`src/rtl/synapse_array_ctrl.sv`:
```
// Synapse array controller: sequences fixed-length spiking windows and double-buffers
// weight/threshold configuration so active values only change on window boundaries.
package neuron_pkg;
  typedef logic [7:0] weight_t;
endpackage

module synapse_array_ctrl
  import neuron_pkg::*;
#(
  parameter int NUM_SYN    = 8,
  parameter int WINDOW_LEN = 48
) (
  input  logic                       clk,
  input  logic                       rst_n,
  input  logic                       enable,
  input  logic                       cfg_valid,
  output logic                       cfg_ready,
  input  logic                       cfg_sel_thresh,
  input  logic [$clog2(NUM_SYN)-1:0] cfg_addr,
  input  weight_t                    cfg_data,
  output weight_t [NUM_SYN-1:0]      weight_o,
  output weight_t                    threshold_o,
  output logic                       syn_clear,
  output logic                       win_start,
  output logic                       win_end,
  output logic [15:0]                win_count,
  output logic                       busy,
  output logic                       cfg_pending
);

  localparam int              CW   = $clog2(WINDOW_LEN);
  localparam logic [CW-1:0]   LAST = CW'(WINDOW_LEN - 1);

  typedef enum logic [1:0] {S_IDLE, S_RUN, S_STOP_PEND} state_t;

  state_t                r_state, w_next;
  logic                  r_live;
  logic [CW-1:0]         r_cyc;
  logic [15:0]           r_win_count;
  weight_t [NUM_SYN-1:0] r_weight, r_shadow_w;
  weight_t               r_thresh, r_shadow_t;
  logic                  r_pending;
  logic                  w_last, w_accept, w_wr_ok;

  assign w_last = (r_cyc == LAST);

  // NOTE: sequential state uses non-blocking assignments so every register samples pre-edge values.
  always_ff @(posedge clk or negedge rst_n) begin
    if (!rst_n) r_state <= S_IDLE;
    else        r_state <= w_next;
  end

  // NOTE: default assignment first keeps this combinational block free of inferred latches.
  always_comb begin
    w_next = r_state;
    unique case (r_state)
      S_IDLE:      if (enable && r_live) w_next = S_RUN;
      S_RUN:       if (!enable)          w_next = w_last ? S_IDLE : S_STOP_PEND;
      S_STOP_PEND: begin
        if (enable)      w_next = S_RUN;
        else if (w_last) w_next = S_IDLE;
      end
      default:     w_next = S_IDLE;
    endcase
  end

  // r_live holds cfg_ready and window entry low until the first edge after reset release.
  always_comb begin
    busy      = (r_state != S_IDLE);
    win_start = busy && (r_cyc == '0);
    win_end   = busy && w_last;
    syn_clear = ((r_state == S_IDLE) && enable && r_live) || win_end;
    cfg_ready = r_live && !win_end;
  end

  always_ff @(posedge clk or negedge rst_n) begin
    if (!rst_n) begin
      r_live      <= 1'b0;
      r_cyc       <= '0;
      r_win_count <= '0;
    end else begin
      r_live <= 1'b1;
      if (r_state == S_IDLE || w_last) r_cyc <= '0;
      else                             r_cyc <= r_cyc + 1'b1;
      if (win_end) r_win_count <= r_win_count + 16'd1;
    end
  end

  assign w_accept = cfg_valid && cfg_ready;
  assign w_wr_ok  = cfg_sel_thresh || (int'(cfg_addr) < NUM_SYN);

  // NOTE: active and shadow banks are reset explicitly because downstream synapses rely on zeroed weights.
  always_ff @(posedge clk or negedge rst_n) begin
    if (!rst_n) begin
      r_weight   <= '0;
      r_shadow_w <= '0;
      r_thresh   <= '0;
      r_shadow_t <= '0;
      r_pending  <= 1'b0;
    end else if (win_end) begin
      if (r_pending) begin
        r_weight  <= r_shadow_w;
        r_thresh  <= r_shadow_t;
        r_pending <= 1'b0;
      end
    end else if (w_accept && w_wr_ok) begin
      // Shadow always takes the write so it keeps mirroring active plus queued updates.
      if (cfg_sel_thresh) r_shadow_t           <= cfg_data;
      else                r_shadow_w[cfg_addr] <= cfg_data;
      if (r_state == S_IDLE) begin
        if (cfg_sel_thresh) r_thresh           <= cfg_data;
        else                r_weight[cfg_addr] <= cfg_data;
      end else begin
        r_pending <= 1'b1;
      end
    end
  end

  assign weight_o    = r_weight;
  assign threshold_o = r_thresh;
  assign win_count   = r_win_count;
  assign cfg_pending = r_pending;

endmodule

```
`config.mk`:
```
export PLATFORM = ihp-sg13g2
export DESIGN_NAME = synapse_array_ctrl
export DESIGN_NICKNAME = d
export VERILOG_FILES = /design/src/rtl/synapse_array_ctrl.sv
export SDC_FILE = /design/constraint.sdc
export NUM_CORES = 1
export LEC_CHECK = 0
export BUFFER_PORTS_ARGS = -buffer_cell sg13g2_buf_2
export CAP_MARGIN = 5
export CORE_MARGIN = 20
export CORE_UTILIZATION = 55
export CTS_BUF_LIST = sg13g2_buf_8
export DETAILED_ROUTE_END_ITERATION = 12
export GPL_ROUTABILITY_DRIVEN = 0
export PLACE_DENSITY_LB_ADDON = 0.1
export RECOVER_POWER = 50
export SLEW_MARGIN = 25
export SYNTH_ARGS = -nofsm -noshare
export SYNTH_HDL_FRONTEND = slang
export SYNTH_SLANG_ARGS = --single-unit
```
`constraint.sdc`:
```
create_clock -name clk -period 2.15 [get_ports clk]
set_clock_uncertainty 0.1 [all_clocks]
set_input_delay 0.3225 -clock clk [delete_from_list [all_inputs] [get_ports clk]]
set_output_delay 0.3225 -clock clk [all_outputs]
set_load 0.02 [all_outputs]
```
==> results of run 1 <==
-- layout make-up --
class,count,area share
timing repair buffer,183,0.08970
tie,1,0.0004553
inverter,27,0.01002
sequential,170,0.5225
clock buffer,49,0.07251
clock inverter,10,0.003415
multi-input combinational,390,0.3014
-- metal layers --
metal   GRT usage  vias to the layer above  routed length (um)
Metal5          0                        -                   0
Metal4          0                        0                 496
Metal3     0.1517                       61               12320
Metal2     0.2236                     2515               14050
Metal1          -                     2708                   -
-- sequential cells by signal, summed over array words and instances, names as in the netlist --
name	flops
r_shadow_w	64
weight_o	64
win_count	16
r_shadow_t	8
threshold_o	8
r_cyc	6
r_state	2
cfg_pending	1
r_live	1
-- stage by stage --
stage | util | hold WS, ns | instance area, um^2
after detailed placement | 0.6031 | 0.1678 | 14850
after global placement | 0.6031 | 0.1654 | 14850
final | 0.6473 | 0.06096 | 15940
after global routing | 0.6473 | 0.04079 | 15940
after floorplan | - | 0.1622 | 13930
after CTS | 0.6523 | 0.04082 | 16060
-- logic make-up after synthesis --
family / Yosys count / share of synthesized area
simple gates: 152 / 0.09637
other cells: 1 / 0.0005209
compound gates: 102 / 0.07657
buf+inv: 86 / 0.05665
xor+xnor: 19 / 0.01979
flops: 170 / 0.5977
mux: 117 / 0.1524
-- power by group --
part | internal [mW] | switching [mW] | total, mW
clock network | 1.68 | 0.941 | 2.62
logic | 0.311 | 0.386 | 0.697
registers | 4.87 | 0.156 | 5.03
-- critical path, stage by stage, from the launching register on --
cell and delay (ns):
dfrbpq_1 0.25, and4_1 0.22, nand3_1 0.34, buf_1 0.21, and2_1 0.12, buf_2 0.10
-- layout by cell type, fill, tap and decap left out, drive strengths merged, types with 7 or more instances in the layout --
cell type | Yosys | final
buf | 59 | 232
dfrbpq | 170 | 170
mux2 | 117 | 117
o21ai | 37 | 37
inv | 27 | 37
nand2 | 33 | 33
nor2 | 33 | 33
a21o | 32 | 32
a21oi | 31 | 31
nand3 | 27 | 27
nor3 | 19 | 19
xnor2 | 14 | 14
and2 | 10 | 10
or2 | 9 | 9
nand4 | 7 | 7
-- worst min-delay path by stage --
stage / depth (start not counted) / from / slack (ns) / end
finish: 2 / enable / 0.06 / r_state[1]$_DFFE_PN0P_
global route: 2 / enable / 0.04 / r_state[1]$_DFFE_PN0P_
CTS: 2 / enable / 0.04 / r_state[1]$_DFFE_PN0P_
detailed placement: 1 / win_count[15]$_DFFE_PN0P_ / 0.17 / win_count[15]$_DFFE_PN0P_
global placement: 1 / win_count[15]$_DFFE_PN0P_ / 0.17 / win_count[15]$_DFFE_PN0P_
floorplan: 2 / r_shadow_w[15]$_DFFE_PN0P_ / 0.16 / r_shadow_w[15]$_DFFE_PN0P_
==> run metrics, run 1 <==
result of the run complete, but fails checks; failing checks fanout limit; global route overflow 0; Bufs on Longest Clock Path 3; crit end category output port; worst setup path end cfg_ready; post-layout worst setup margin about 0.19 ns; top fanout value on the critical path 7; Rel. slew slack 0.8173; routed wire length between 20000 and 30000 um; vias in the first global route roughly 5700; max-cap violation count 0; final net count between 800 and 900; Setup Viol. Count Final 0; Reg-to-Reg End weight_o[52]$_DFFE_PN0P_; power density relative to cell area around 520 nW/um^2; Critical R2R Launch r_cyc[0]$_DFF_PN0_; register-to-register path setup slack between 0.2 and 0.25 ns; antenna violations before repair 0; antenna viol nets, final 0; Synth area leader dfrbpq_1; maximum number of pins on one net before global-route repair 17; max-fanout violation count 1; Site Rows 41; most common library cells after synthesis dfrbpq_1, mux2_1, o21ai_1; via density per instance 6.366; TritonCTS clock tree built; unrepaired setup endpoints after global routing no; chip height 199.2 um; worst setup path start r_cyc[0]$_DFF_PN0_; count of input and output buffers approximately 110; die outline width 199.2 um; iteration count of the initial detailed-routing pass 4; critical path data arrival time about 1.5 ns; global router's overall resource usage 0.09188; first-pass GRT wire length about 41000 um; Post-synth top flop dfrbpq_1; critical path start-end classification reg -> out; maximum clock rate 0.5100 GHz; critical path required time 1.73 ns; transition time at the pin with the least slew margin around 0.46 ns; vias after detailed routing ~5300; cell chosen for the clock root buf_8; top-level port count 110; worst supply voltage drop on vdd around 4200 uV; n_taps 0; Seq. cell area about 8300 um^2; placed instance count ~770; cell leakage power between 600 and 700 nW; core box area between 20000 and 25000 um^2; ANT cells 0; final worst path period share 0.9120; post-CTS repair timing setup buffer count 0; post-synth net total roughly 660; worst setup timing slack at the placement stage about 0.26 ns; FF+latch count, synth 170; initial detailed-routing violation count between 200 and 250; number of remaining DRC errors 0; multi-input combinational cell area 4805 um^2; Die ar. 39660 um^2; class of the tightest hold or removal check in -> reg; count of distinct cell types in the synthesized netlist 35; Post-Synthesis Cells 647; Final TNS setup 0 ns; worst r2r path cells 9; number of pins with negative max-slew slack in the final report 0; CTS clk-pin slew, worst paths 0.03 ns; post-synthesis area per instance 21.53 um^2; top-area cell type share of the netlist area 0.5977; number of clock buffers inserted by TritonCTS 49; Setup crit start kind flop; Layout area overhead 14.40%; total number of clock tree sinks 170; sequential area share after synthesis 0.5977; proportion of layout cells with a drive suffix above 1 0.1386; final critical path time including I/O delays and setup 1.961 ns; most used standard cell by instance count after synthesis dfrbpq_1; htree depth 5; count of synthesis-stage warnings from yosys 1; initial core utilization 0.5658; cts-stage hold buffer count 0; count of endpoints failing hold in the final timing report 0; mean routed wirelength per cell 32.37 um; Finished Layout Cells 830; biggest area contributors in the synthesized netlist dfrbpq_1, mux2_1, a21o_1; post-cts resize count 0; HPWL reported at the end of detailed placement around 20000 um; total power 8.345 mW; worst skew pair latency 0.30 ns; cell area after synthesis 13930 um^2; fill cell count 1178
Power figures use the tool's default switching activity.
==> run 2, diff against run 1 <==
- PLACE_DENSITY_LB_ADDON: 0.1 -> 0.25
==> run 2 against run 1 <==
- the run still ends with fanout limit unresolved
- worst setup slack worse by 0.010 ns
- via count up 0.11%
- clock power about the same
- sequential power is essentially flat
- cell count decreased by 0.48%
- count of clock-buffer cells in the layout stayed put
- critical endpoint unchanged
==> run metrics, run 2 (same netlist as run 1, synthesis figures left out) <==
total power 8.356 mW (+0.13%); antenna viol nets, final 0 (unchanged); register-to-register path setup slack 0.26 ns (+0.02 ns); final worst path period share 0.9166 (+0.004645); chip height 199.2 um (unchanged); Setup Viol. Count Final 0 (unchanged); htree depth 5 (unchanged); CTS clk-pin slew, worst paths 0.03 ns (about the same); critical path start-end classification reg -> out; part of the total power dissipated in the clock network 0.314 (about the same); unrepaired setup endpoints after global routing no; die outline width 199.2 um (unchanged); worst skew pair latency 0.31 ns (about the same); post-cts resize count 0 (unchanged); power density relative to cell area 525.0 nW/um^2 (+0.29%); post-layout worst setup margin 0.1792 ns (-0.009986 ns); Reg-to-Reg End weight_o[54]$_DFFE_PN0P_; result of the run complete, but fails checks; count of input and output buffers 109 (unchanged); maximum number of pins on one net before global-route repair 17 (unchanged); most common cell after layout, fill and taps aside dfrbpq_1; final critical path time including I/O delays and setup 1.971 ns (+0.009986 ns); crit end category output port; max-fanout violation count 1 (unchanged); proportion of layout cells with a drive suffix above 1 0.1404 (+0.001882); top fanout value on the critical path 7 (unchanged); worst r2r path cells 7 (-2); cell chosen for the clock root buf_8; core box area 24620 um^2 (unchanged); critical path data arrival time 1.55 ns (about the same); cts-stage hold buffer count 0 (unchanged); crit-path max cell delay 0.34 ns (about the same); n_taps 0 (unchanged); count of endpoints failing hold in the final timing report 0 (unchanged); Internal 6.861 mW (about the same); transition time at the pin with the least slew margin 0.3867 ns (-0.07125 ns); share of total power in combinational logic 0.083 (about the same); number of remaining DRC errors 0 (unchanged); final net count 834 (-0.48%); Bufs on Longest Clock Path 3 (unchanged); top-level port count 110 (unchanged); Site Rows 41 (unchanged); number of pins with negative max-slew slack in the final report 0 (unchanged); initial core utilization 0.5658 (unchanged); via density per instance 6.404 (+0.60%); antenna violations before repair 0 (unchanged); Seq. cell area 8328 um^2 (unchanged); failing checks fanout limit; crit path cell chain and4_1, nand3_1, buf_1, and2_1, buf_2; vias in the first global route 5634 (-1.7%); iteration count of the initial detailed-routing pass 4 (unchanged); initial detailed-routing violation count 247 (+10%); post-CTS repair timing setup buffer count 0 (unchanged); slowest CP cell nand3_1; cell leakage power 650.0 nW (+0.13%); TritonCTS clock tree built; top layer in use Metal5; ANT cells 0 (unchanged); HPWL reported at the end of detailed placement 19710 um (+0.37%); maximum clock rate 0.5074 GHz (-0.51%); DP Area 14810 um^2 (-0.27%); Min-Delay Endpoint r_state[1]$_DFFE_PN0P_; Setup crit start kind flop; total Metal3 wirelength after detailed routing 12160 um (-1.4%); multi-input combinational cell area 4808 um^2 (about the same); global route overflow 0 (unchanged); worst setup timing slack at the placement stage 0.3308 ns (+0.07264 ns); fill cell count 1181 (+0.25%); part of the power in registers 0.602 (about the same); class of the tightest hold or removal check in -> reg; global router's overall resource usage 0.09195 (about the same); worst setup path start r_cyc[0]$_DFF_PN0_; routed wire length 27020 um (+0.57%); Rel. slew slack 0.8458 (+0.02842); family with the most delay on the worst path simple AND/OR/NAND/NOR gates; Critical R2R Launch r_cyc[0]$_DFF_PN0_; worst supply voltage drop on vdd 4262 uV (+2.4%); CP Buf/Inv Count 2 (unchanged); leading cell types in the layout, fill and taps excluded dfrbpq_1, buf_1, mux2_1, buf_2, buf_8; Routed Metal4 length 664 um (+34%); number of clock buffers inserted by TritonCTS 49 (unchanged); Worst Min Path Start enable; vias after detailed routing 5290 (+0.11%); Sw Ratio 0.1788 (+0.001157); critical path required time 1.73 ns (about the same); instance count along the most critical hold path 2 (unchanged); total number of clock tree sinks 170 (unchanged); max-cap violation count 0 (unchanged); Metal2 wire length 14070 um (+0.16%); first-pass GRT wire length 41130 um (+0.12%); Final TNS setup 0 ns (unchanged); mean routed wirelength per cell 32.71 um (+1.1%); Die ar. 39660 um^2 (unchanged); final instance area 15910 um^2 (-0.16%); switching power 1.494 mW (+0.78%); Layout area overhead 14.22%
==> run 2: cell types whose count changed in the layout (fill, tap and decap cells not counted) <==
cell / previous run / this run
nor2_2: 1 / 2
nor2_1: 32 / 31
buf_1: 127 / 123
==> run 2: worst reg2reg max path, stage delays in order, from the launching register on <==
cell	delay, ns
dfrbpq_1	0.25
and4_1	0.21
nand3_1	0.34
buf_1	0.22
buf_1	0.19
buf_1	0.19
o21ai_1	0.14
mux2_1	0.13
==> run 2: worst max-delay path by stage <==
stage	endpoint	slack (ns)	cells after the start
2_1_floorplan	cfg_ready	0.79	7
3_3_place_gp	r_shadow_w[63]$_DFFE_PN0P_	0.40	5
3_5_place_dp	weight_o[50]$_DFFE_PN0P_	0.33	8
4_1_cts	cfg_ready	0.20	5
5_1_grt	cfg_ready	0.1	6
6_report	cfg_ready	0.18	5
==> run 2: final cells by class <==
| cell class | count | share of cell area |
|---|---|---|
| sequential | 170 | 0.5233 |
| multi-input combinational | 390 | 0.3021 |
| timing repair buffer | 179 | 0.08802 |
| clock buffer | 49 | 0.07263 |
| inverter | 27 | 0.01003 |
| clock inverter | 10 | 0.003420 |
| tie | 1 | 0.0004560 |
==> run 2: metrics by stage <==
| stage | hold slack [ns] | util | std cells |
|---|---|---|---|
| after floorplan | 0.1622 | - | 647 |
| after global placement | 0.1648 | 0.6015 | 767 |
| after detailed placement | 0.1723 | 0.6015 | 767 |
| after CTS | 0.05139 | 0.6507 | 826 |
| after global routing | 0.04860 | 0.6463 | 826 |
| final | 0.06352 | 0.6463 | 826 |
==> run 2: power groups by stage <==
stage          clock network (mW)  logic (mW)  registers, mW
2_1_floorplan                   0       0.334           5.13
6_report                     2.63       0.697           5.03
5_1_grt                      2.78       0.766           5.06
4_1_cts                      2.64       0.740           5.04
3_5_place_dp                    0       0.733           5.07
3_3_place_gp                    0       0.716           5.05
==> run 2: per-layer routing <==
layer   vias up  GRT usage
Metal1     2699          -
Metal2     2489     0.2257
Metal3       98     0.1484
Metal4        4   0.002370
Metal5        -          0
==> run 3, diff against run 2 <==
- ABC_AREA: not set -> 1
==> run 3 against run 2 <==
- highest routed layer unchanged
- register-to-register slack lost 0.02 ns
- sequential power increased by 9.5%
- worst setup slack got worse by 0.031 ns
- the run still ends with fanout limit unresolved
- area after synthesis decreased by 4.0%
==> run metrics, run 3 <==
critical path data arrival time 1.58 ns (+0.03 ns); CTS clk-pin slew, worst paths 0.03 ns (about the same); crit-path max cell delay 0.20 ns (-0.14 ns); Metal2 wire length 13840 um (-1.6%); Rel. slew slack 0.7629 (-0.08290); chip height 195.9 um (-1.6%); maximum number of pins on one net before global-route repair 17 (unchanged); most used standard cell by instance count after synthesis dfrbpq_1; Layout area overhead 19.13%; total number of clock tree sinks 170 (unchanged); slowest CP cell dfrbpq_1; family with the most delay on the worst path buffers and inverters; max-fanout violation count 1 (unchanged); count of distinct cell types in the synthesized netlist 25 (-29%); biggest area contributors in the synthesized netlist dfrbpq_1, o21ai_1, mux2_1; most common library cells after synthesis dfrbpq_1, nand2_1, o21ai_1; post-synthesis area per instance 19.27 um^2 (-11%); critical path start-end classification reg -> out; xor/xnor cell area share of the yosys netlist 0.01629 (-0.003509); final net count 938 (+12%); multi-input combinational cell area 4541 um^2 (-5.5%); top-level port count 110 (unchanged); Seq. cell area 8328 um^2 (unchanged); class of the tightest hold or removal check in -> reg; cts-stage hold buffer count 0 (unchanged); count of input and output buffers 109 (unchanged); worst supply voltage drop on vdd 13030 uV (+210%); initial core utilization 0.5686 (+0.002757); largest family of logic cells by synthesized area compound AO/OA/AOI/OAI gates; vias after detailed routing 5962 (+13%); first-pass GRT wire length 43050 um (+4.7%); leading cell types in the layout, fill and taps excluded dfrbpq_1, buf_1, nand2_1, o21ai_1, buf_2; global route overflow 0 (unchanged); n_taps 0 (unchanged); Setup Viol. Count Final 0 (unchanged); transition time at the pin with the least slew margin 0.5946 ns (+0.2079 ns); Bufs on Longest Clock Path 3 (unchanged); antenna viol nets, final 0 (unchanged); Setup crit start kind flop; top fanout value on the critical path 8 (+1); FF+latch count, synth 170 (unchanged); HPWL reported at the end of detailed placement 20750 um (+5.3%); Worst Hold Margin 0.1167 ns (+0.05315 ns); global router's overall resource usage 0.09698 (+0.005028); TritonCTS clock tree built; count of synthesis-stage warnings from yosys 1 (unchanged); die outline width 195.9 um (-1.6%); result of the run complete, but fails checks; maximum clock rate 0.4996 GHz (-1.5%); crit path cell chain nand2_2, nor2_2, nand2_2, nor2_2, nand2_2, nor2_2, buf_4, buf_2, buf_2, buf_2; iteration count of the initial detailed-routing pass 4 (unchanged); htree depth 5 (unchanged); area fraction in and, or, nand and nor cells after synthesis 0.1227 (+0.02632); final worst path period share 0.9309 (+0.01428); cell chosen for the clock root buf_8; CP Buf/Inv Count 4 (+2); Post-Synthesis Cells 694 (+7.3%); critical path required time 1.73 ns (about the same); fill cell count 1128 (-4.5%); vias in the first global route 6230 (+11%); cell leakage power 572.6 nW (-12%); top-area cell type share of the netlist area 0.6229 (+0.02518); unrepaired setup endpoints after global routing no; mean routed wirelength per cell 30.09 um (-8.0%); count of endpoints failing hold in the final timing report 0 (unchanged); sequential area share after synthesis 0.6229 (+0.02518); Final TNS setup 0 ns (unchanged); final critical path time including I/O delays and setup 2.001 ns (+0.03070 ns); final instance area 15930 um^2 (about the same); cell area after synthesis 13370 um^2 (-4.0%); number of pins with negative max-slew slack in the final report 0 (unchanged); most common cell after layout, fill and taps aside dfrbpq_1; Site Rows 40 (-2.4%); post-synth net total 710 (+7.1%); number of remaining DRC errors 0 (unchanged); Routed Metal4 length 1126 um (+70%); antenna violations before repair 0 (unchanged); placed instance count 867 (+13%); synthesized-area fraction occupied by ao, oa, aoi and oai cells 0.1437 (+0.06709); Final Util 0.6774 (+0.03109); Finished Layout Cells 930 (+13%); number of clock buffers inserted by TritonCTS 49 (unchanged); power density relative to cell area 589.5 nW/um^2 (+12%); routed wire length 27980 um (+3.6%); worst skew pair latency 0.30 ns (about the same); initial detailed-routing violation count 316 (+28%); proportion of layout cells with a drive suffix above 1 0.1323 (-0.008178); Synth area leader dfrbpq_1; ANT cells 0 (unchanged); max-cap violation count 0 (unchanged); Post-synth top flop dfrbpq_1; DP Area 14790 um^2 (-0.16%); via density per instance 6.411 (about the same); core box area 23510 um^2 (-4.5%); Die ar. 38380 um^2 (-3.2%); multiplexer share of the synthesized area 0.05700 (-0.09537); total Metal3 wirelength after detailed routing 12940 um (+6.5%); crit end category output port; failing checks fanout limit
## run 3: changes by cell type after synthesis, moves of 12 or more
cell | previous run | this run
nand2_1 | 33 | 101
buf_2 | 36 | 12
a22oi_1 | 2 | 22
nor2_1 | 31 | 43
inv_1 | 25 | 37
nand3_1 | 27 | 8
o21ai_1 | 37 | 90
nor2b_1 | 1 | 17
mux2_1 | 117 | 42
## run 3: timing repair
action / 4_1_cts / 5_1_grt
gates resized for setup: 1 / 2
setup endpoints to repair: 1 / 1
setup buffers: 0 / 4
## run 3: kinds of logic (layout without fill, tap and decap cells)
group                     after synthesis  after routing
and+or+nand+nor                       205            205
muxes                                  42             42
xor gates and xnor gates               15             15
other                                   1              1
AOI/OAI and AO/OA                     190            190
DFF                                   170            170
buffers and inverters                  71            307
## run 3: power by group
part | internal [mW] | switching [mW]
logic | 0.469 | 0.799
clock network | 1.68 | 0.933
registers | 5.26 | 0.247
total | 7.41 | 1.98
## run 3: worst reg2reg max path: stages, from the launching register on
cell and delay (ns):
dfrbpq_1 0.20, nand2_2 0.07, nor2_2 0.09, nand2_2 0.09, nor2_2 0.07, nand2_2 0.09, nor2_2 0.13, buf_1 0.11
buf_1 0.14, buf_1 0.16, o21ai_1 0.33, mux2_1 0.21
## run 3: final timing paths
kind / startpoint / end / slack, ns / cells after the start
worst max register to register: r_cyc[0]$_DFF_PN0_ / weight_o[9]$_DFFE_PN0P_ / 0.24 / 11
worst max-delay path: r_cyc[0]$_DFF_PN0_ / win_end / 0.15 / 10
worst min register to register: win_count[15]$_DFFE_PN0P_ / win_count[15]$_DFFE_PN0P_ / 0.18 / 1
min in group asynchronous: rst_n / weight_o[20]$_DFFE_PN0P_ / 0.28 / 1
worst min-delay path: cfg_valid / cfg_pending$_DFFE_PN0P_ / 0.12 / 3
max in group asynchronous: rst_n / r_shadow_w[26]$_DFFE_PN0P_ / 0.97 / 4
## run 3: through the flow
stage / power (mW) / setup WS [ns]
after floorplan: 6.247 / 0.6666
after global placement: 6.849 / 0.3271
after detailed placement: 6.904 / 0.2755
after CTS: 9.515 / 0.001284
after global routing: 9.745 / 0.004597
final: 9.390 / 0.1486
## run 3: routing by layer
metal,share of wire,global-route usage
Metal2,0.49,0.2350
Metal3,0.46,0.1585
Metal4,0.040,0.003222
Metal5,0.0025,0
## run 3: area by class of cell
type	instances	area share
tie	1	0.0004556
multi-input combinational	452	0.2851
sequential	170	0.5228
inverter	37	0.01264
clock inverter	10	0.003417
clock buffer	49	0.07256
timing repair buffer	211	0.1030
